--- src/rtl/ex_muldiv_pkg.sv ---
// rtl/ex_muldiv_pkg.sv - funct codes, widths and FSM state type for the EX multiply/divide unit
package ex_muldiv_pkg;

    localparam int DATA_W  = 32;
    localparam int FUNCT_W = 6;

    localparam logic [FUNCT_W-1:0] FUNCT_MTHI  = 6'h11;
    localparam logic [FUNCT_W-1:0] FUNCT_MTLO  = 6'h13;
    localparam logic [FUNCT_W-1:0] FUNCT_MULT  = 6'h18;
    localparam logic [FUNCT_W-1:0] FUNCT_MULTU = 6'h19;
    localparam logic [FUNCT_W-1:0] FUNCT_DIV   = 6'h1a;
    localparam logic [FUNCT_W-1:0] FUNCT_DIVU  = 6'h1b;
    localparam logic [FUNCT_W-1:0] FUNCT_ADDU  = 6'h21;

    typedef enum logic {
        ST_IDLE = 1'b0,
        ST_DIV  = 1'b1
    } muldiv_state_t;

    function automatic logic is_muldiv_op(input logic [FUNCT_W-1:0] f);
        return (f == FUNCT_MULT) || (f == FUNCT_MULTU) || (f == FUNCT_DIV) ||
               (f == FUNCT_DIVU) || (f == FUNCT_MTHI)  || (f == FUNCT_MTLO);
    endfunction

endpackage

--- src/rtl/ex_muldiv_if.sv ---
// rtl/ex_muldiv_if.sv - EX-stage request / HI-LO result bundle for the multiply/divide unit
interface ex_muldiv_if
    import ex_muldiv_pkg::*;
#(
    parameter int WIDTH = DATA_W
);
    logic               en;
    logic [FUNCT_W-1:0] funct;
    logic [WIDTH-1:0]   operand_a;
    logic [WIDTH-1:0]   operand_b;
    logic               flush;
    logic               stall_req;
    logic [WIDTH-1:0]   hi;
    logic [WIDTH-1:0]   lo;

    modport master (
        output en, funct, operand_a, operand_b, flush,
        input  stall_req, hi, lo
    );

    modport slave (
        input  en, funct, operand_a, operand_b, flush,
        output stall_req, hi, lo
    );
endinterface

--- src/rtl/ex_muldiv_div_core.sv ---
// rtl/ex_muldiv_div_core.sv - radix-2 restoring divider datapath, one quotient bit per step
module muldiv_div_core #(
    parameter int WIDTH = 32
) (
    input  logic             clk,
    input  logic             rst,
    input  logic             start,
    input  logic             step,
    input  logic             signed_op,
    input  logic [WIDTH-1:0] dividend,
    input  logic [WIDTH-1:0] divisor,
    output logic             count_last,
    output logic [WIDTH-1:0] quotient,
    output logic [WIDTH-1:0] remainder
);
    localparam int CW = $clog2(WIDTH);

    logic [CW-1:0]    count;
    logic [WIDTH-1:0] rem_q, quo_q, divisor_q;
    logic             neg_quo, neg_rem;
    logic [WIDTH:0]   partial, diff;
    logic [WIDTH-1:0] rem_next, quo_next, a_mag, b_mag;
    logic             fits;

    assign count_last = (count == CW'(WIDTH - 1));

    // quo_q shifts dividend bits out the top while quotient bits enter at the bottom
    assign partial  = {rem_q, quo_q[WIDTH-1]};
    assign diff     = partial - {1'b0, divisor_q};
    assign fits     = ~diff[WIDTH];
    assign rem_next = fits ? diff[WIDTH-1:0] : partial[WIDTH-1:0];
    assign quo_next = {quo_q[WIDTH-2:0], fits};

    // results are taken from the step in flight so the final bit lands at the same edge
    assign quotient  = neg_quo ? -quo_next : quo_next;
    assign remainder = neg_rem ? -rem_next : rem_next;

    assign a_mag = (signed_op && dividend[WIDTH-1]) ? -dividend : dividend;
    assign b_mag = (signed_op && divisor[WIDTH-1])  ? -divisor  : divisor;

    always_ff @(posedge clk or posedge rst) begin
        if (rst) begin
            count     <= '0;
            rem_q     <= '0;
            quo_q     <= '0;
            divisor_q <= '0;
            neg_quo   <= 1'b0;
            neg_rem   <= 1'b0;
        end else if (start) begin
            count     <= '0;
            rem_q     <= '0;
            quo_q     <= a_mag;
            divisor_q <= b_mag;
            neg_quo   <= signed_op & (dividend[WIDTH-1] ^ divisor[WIDTH-1]);
            neg_rem   <= signed_op & dividend[WIDTH-1];
        end else if (step) begin
            count     <= count + 1'b1;
            rem_q     <= rem_next;
            quo_q     <= quo_next;
        end
    end

endmodule

--- src/rtl/ex_muldiv.sv ---
// rtl/ex_muldiv.sv - EX multiply/divide unit owning HI/LO: single-cycle multiply, iterative divide
module ex_muldiv
    import ex_muldiv_pkg::*;
#(
    parameter int WIDTH = DATA_W
) (
    input  logic        clk,
    input  logic        rst,
    ex_muldiv_if.slave  bus
);
    muldiv_state_t      state;
    logic               accept, is_div, div_by_zero, start_div, step;
    logic               count_last;
    logic [WIDTH-1:0]   quotient, remainder;
    logic [2*WIDTH-1:0] a_ext, b_ext, product;

    assign accept      = (state == ST_IDLE) && bus.en && !bus.flush && is_muldiv_op(bus.funct);
    assign is_div      = (bus.funct == FUNCT_DIV) || (bus.funct == FUNCT_DIVU);
    assign div_by_zero = (bus.operand_b == '0);
    assign start_div   = accept && is_div && !div_by_zero;
    assign step        = (state == ST_DIV) && !bus.flush;

    // the last divide cycle releases the pipeline while the result is written
    assign bus.stall_req = start_div || (step && !count_last);

    always_comb begin
        a_ext = {{WIDTH{1'b0}}, bus.operand_a};
        b_ext = {{WIDTH{1'b0}}, bus.operand_b};
        if (bus.funct == FUNCT_MULT) begin
            a_ext = {{WIDTH{bus.operand_a[WIDTH-1]}}, bus.operand_a};
            b_ext = {{WIDTH{bus.operand_b[WIDTH-1]}}, bus.operand_b};
        end
        product = a_ext * b_ext;
    end

    muldiv_div_core #(.WIDTH(WIDTH)) u_div_core (
        .clk        (clk),
        .rst        (rst),
        .start      (start_div),
        .step       (step),
        .signed_op  (bus.funct == FUNCT_DIV),
        .dividend   (bus.operand_a),
        .divisor    (bus.operand_b),
        .count_last (count_last),
        .quotient   (quotient),
        .remainder  (remainder)
    );

    always_ff @(posedge clk or posedge rst) begin
        if (rst) begin
            state  <= ST_IDLE;
            bus.hi <= '0;
            bus.lo <= '0;
        end else begin
            case (state)
                ST_IDLE: begin
                    if (accept) begin
                        case (bus.funct)
                            FUNCT_MULT, FUNCT_MULTU: {bus.hi, bus.lo} <= product;
                            FUNCT_MTHI: bus.hi <= bus.operand_a;
                            FUNCT_MTLO: bus.lo <= bus.operand_a;
                            FUNCT_DIV, FUNCT_DIVU: begin
                                if (div_by_zero) begin
                                    bus.lo <= '1;
                                    bus.hi <= bus.operand_a;
                                end else begin
                                    state <= ST_DIV;
                                end
                            end
                            default: ;
                        endcase
                    end
                end
                ST_DIV: begin
                    if (bus.flush) begin
                        state <= ST_IDLE;
                    end else if (count_last) begin
                        bus.lo <= quotient;
                        bus.hi <= remainder;
                        state  <= ST_IDLE;
                    end
                end
                default: state <= ST_IDLE;
            endcase
        end
    end

endmodule

--- src/flat_wrapper.sv ---
// flat-port wrapper written by rule: the top's interface ports become plain ports
module ex_muldiv_flat import ex_muldiv_pkg::*;
#(
    parameter int WIDTH = DATA_W
)
  (clk, rst, bus_en, bus_funct, bus_operand_a, bus_operand_b, bus_flush, bus_stall_req, bus_hi, bus_lo);
  ex_muldiv_if #(.WIDTH(WIDTH)) bus_i ();
  input  logic clk;
  input  logic rst;
  input wire logic [$bits(bus_i.en)-1:0] bus_en;
  input wire logic [$bits(bus_i.funct)-1:0] bus_funct;
  input wire logic [$bits(bus_i.operand_a)-1:0] bus_operand_a;
  input wire logic [$bits(bus_i.operand_b)-1:0] bus_operand_b;
  input wire logic [$bits(bus_i.flush)-1:0] bus_flush;
  output wire logic [$bits(bus_i.stall_req)-1:0] bus_stall_req;
  output wire logic [$bits(bus_i.hi)-1:0] bus_hi;
  output wire logic [$bits(bus_i.lo)-1:0] bus_lo;
  assign bus_i.en = bus_en;
  assign bus_i.funct = bus_funct;
  assign bus_i.operand_a = bus_operand_a;
  assign bus_i.operand_b = bus_operand_b;
  assign bus_i.flush = bus_flush;
  assign bus_stall_req = bus_i.stall_req;
  assign bus_hi = bus_i.hi;
  assign bus_lo = bus_i.lo;
  ex_muldiv #(.WIDTH(WIDTH)) u_core (.clk(clk), .rst(rst), .bus(bus_i));
endmodule
--- config.mk ---
export PLATFORM = ihp-sg13g2
export DESIGN_NAME = ex_muldiv_flat
export DESIGN_NICKNAME = d
export VERILOG_FILES = /design/src/rtl/ex_muldiv_pkg.sv /design/src/rtl/ex_muldiv_if.sv /design/src/rtl/ex_muldiv_div_core.sv /design/src/rtl/ex_muldiv.sv /design/src/flat_wrapper.sv
export SDC_FILE = /design/constraint.sdc
export NUM_CORES = 2
export LEC_CHECK = 0
export ABC_AREA = 1
export BUFFER_PORTS_ARGS = -buffer_cell sg13g2_buf_4
export CORE_MARGIN = 20
export CORE_UTILIZATION = 45
export CTS_CLUSTER_DIAMETER = 120
export DETAILED_ROUTE_END_ITERATION = 8
export SYNTH_ARGS = -nofsm -noshare
export SYNTH_HDL_FRONTEND = slang
export SYNTH_HIERARCHICAL = 1
export SYNTH_SLANG_ARGS = --single-unit
--- constraint.sdc ---
create_clock -name clk -period 15.9 [get_ports clk]
set_input_delay 3.18 -clock clk [delete_from_list [all_inputs] [get_ports clk]]
set_output_delay 3.18 -clock clk [all_outputs]
set_load 0.01 [all_outputs]
==> metrics.cfg <==
[sta]
worst_slack_ns=5.544
fmax_mhz=96.57
drv_fanout=2
rsz0062_at_grt=no
min_period_over_period_pct=65.13
finalMaxSlewViolations=0
setup_viol_count_final=0
hold-worst-slack_ns=0.2905
tightest_slew_ns=0.9697
slew_headroom_pct=61.32
finalHoldViolations=0
tns_ns=0
finClkSkew_ns=0.01302
finalCriticalPeriod_ns=10.36

[synth]
synth_area_mm2=0.1240
syn_nets=12010
synth_top_area_cell=xnor2_1
synthCells=11940
synth.area.top_cells=xnor2_1 (19%), xor2_1 (14%), nand2_1 (13%), a21oi_1 (7.7%), nor2_1 (6.8%)
synth.distinct_cells=40
syn_area_per_cell_um2=10.39
synth_most_common_cell=nand2_1
ys_seq_elements=168
synth_top_area_share_pct=18.58
ys_seq_area_share_pct=6.637
netlist_top_cells_count=nand2_1 (2170), xnor2_1 (1587), inv_1 (1233), xor2_1 (1182), nor2_1 (1163)
synth_flop_cell=dfrbpq_1
yosysWarnings=5

[placed_design]
place.gp.congestion=0.5530
dp_hpwl_mm=290.1
port_buffers=138
post-place-ws_ns=5.184

[floorplanning]
row_count=138
dieArea_mm2=0.3192
start_util_pct=45.31
die_width_um=564.9
nWellTaps=0
pin_count=139
die-height_um=564.9
core_area_mm2=0.2737

[finish]
layout-drive-gt1-share_pct=4.134
final_nets=12110
area_delta_synth_final_pct=0.03197

[grt]
grt_antenna_before_repair=2
grtUsageTotal_pct=12.74
grt_max_degree=17
grt_pass1_vias=68240
grt_pass1_wl_mm=480.0
grt-ovfl-total=0

[worst_hold_path]
min_to=u_core/u_div_core/count[1]$_DFFE_PP0P_
hold_class=register to register
hold_path_depth=2
worstHoldStart=u_core/u_div_core/count[1]$_DFFE_PP0P_

[setup_path]
cp_common_cell=nand2_2
crit_path_end_kind=register
worst-path-buf-inv=5
worstReg2RegStart=u_core/u_div_core/quo_q[31]$_DFFE_PP0P_
crit_family=simple AND/OR/NAND/NOR gates
critPathKind=primary input to register
critPathRequiredTime_ns=16.08
path_max_fanout=8
startpoint_type=primary input
r2r_end=u_core/bus.lo[28]$_DFFE_PP0P_
crit_arrival_ns=10.53
r2r_slack_ns=10.85
cp_slowest_stage_delay_ns=0.51
cpMaxStageDelayCell=nor2_1
r2r_cells=46

[cts]
root_buffer=buf_16
cts_sinks=168
cts_hold_buf=0
cts_resized=0
h-tree-depth=5
ctsLongestPathBuffers=3
cts_setup_buffers=0
cts_buffers=49
clk_pin_slew_ns=0.02
cts_tree=done
clk-insertion-delay-late_ns=0.30

[route]
routed_via_density=6.076
drc=0
vias=73200
detail-route-antenna-nets=0
drt_pass1_iterations=5
routedWlPerCell_um=27.18
drt_iter0_markers=4362
wl_mm=327.5

[flow_run]
drv_cap=0

[status]
violations=fanout limit
status=finished, violations left

-- layout make-up --
cell class	count	area [µm²]
Fill cell	17760	149600
Multi-Input combinational cell	9913	100900
Sequential cell	168	8230
Inverter	1277	7100
Timing Repair Buffer	630	5574
Clock buffer	49	2223
Clock inverter	8	43.55
Antenna cell	2	10.89
-- logic make-up (layout without fill, tap and decap cells) --
group / after synthesis / in the layout / synth area share [%]
AND/OR/NAND/NOR: 5115 / 5115 / 33.12
XOR/XNOR: 2769 / 2769 / 32.41
AO/OA/AOI/OAI: 2028 / 2028 / 15.79
buffers and inverters: 1855 / 1964 / 12.02
flip-flops: 168 / 168 / 6.637
multiplexers: 1 / 1 / 0.01610
other: 0 / 2 / 0
-- routing by layer --
| metal | track usage, % | vias to the layer above | wire length (µm) |
|---|---|---|---|
| Metal4 | 0.8298 | 77 | 20110 |
| Metal5 | 0.06526 | - | 1122 |
| Metal1 | - | 37180 | - |
| Metal2 | 27.86 | 33300 | 149000 |
| Metal3 | 22.67 | 2638 | 157200 |
-- worst reg2reg max path, delay by kind of cell, from the launching register on --
kind                      cells  stage delay [ns]
DFF                           1             0.22
buffers and inverters         1             0.22
AOI/OAI and AO/OA             2             0.24
xor gates and xnor gates      1             0.20
and+or+nand+nor              42             4.02
-- sequential cells by signal, indices dropped and copies added, names as in the netlist, 5 cells and up --
name                         count
u_core/bus.hi                   32
u_core/bus.lo                   32
u_core/u_div_core/divisor_q     32
u_core/u_div_core/quo_q         32
u_core/u_div_core/rem_q         32
u_core/u_div_core/count          5
-- per-stage QoR --
stage	area, µm²	instances	utilization (%)
floorplan	124000	11940	-
global placement	121800	11990	44.49
detailed placement	121800	11990	44.49
CTS	124000	12050	45.32
global route	124000	12050	45.32
finish	124000	12050	45.33
-- worst max-delay path by stage --
stage,slack [ns],endpoint,start,cells past startpoint
floorplan,7.68,u_core/bus.hi[30]$_DFFE_PP0P_,bus_funct[5],65
global placement,5.13,u_core/bus.hi[31]$_DFFE_PP0P_,bus_operand_b[31],53
detailed placement,5.18,u_core/bus.hi[31]$_DFFE_PP0P_,bus_operand_b[31],53
CTS,5.51,u_core/bus.hi[31]$_DFFE_PP0P_,bus_operand_b[31],53
global route,5.00,u_core/bus.hi[31]$_DFFE_PP0P_,bus_operand_b[31],53
finish,5.54,u_core/bus.hi[31]$_DFFE_PP0P_,bus_operand_b[31],53
-- layout by cell type (no fill, tap or decap), drive strengths merged, types with 258 or more instances in the layout --
cell    netlist  final
a21o        258    258
a21oi      1067   1067
buf         576    679
inv        1277   1285
nand2      2343   2343
nand2b      400    400
nand3       328    328
nor2       1212   1212
nor2b       466    466
o21ai       619    619
xnor2      1587   1587
xor2       1182   1182
Power is not shown: default switching activity piles up to over one toggle a cycle in this logic, so the estimate is an artifact.
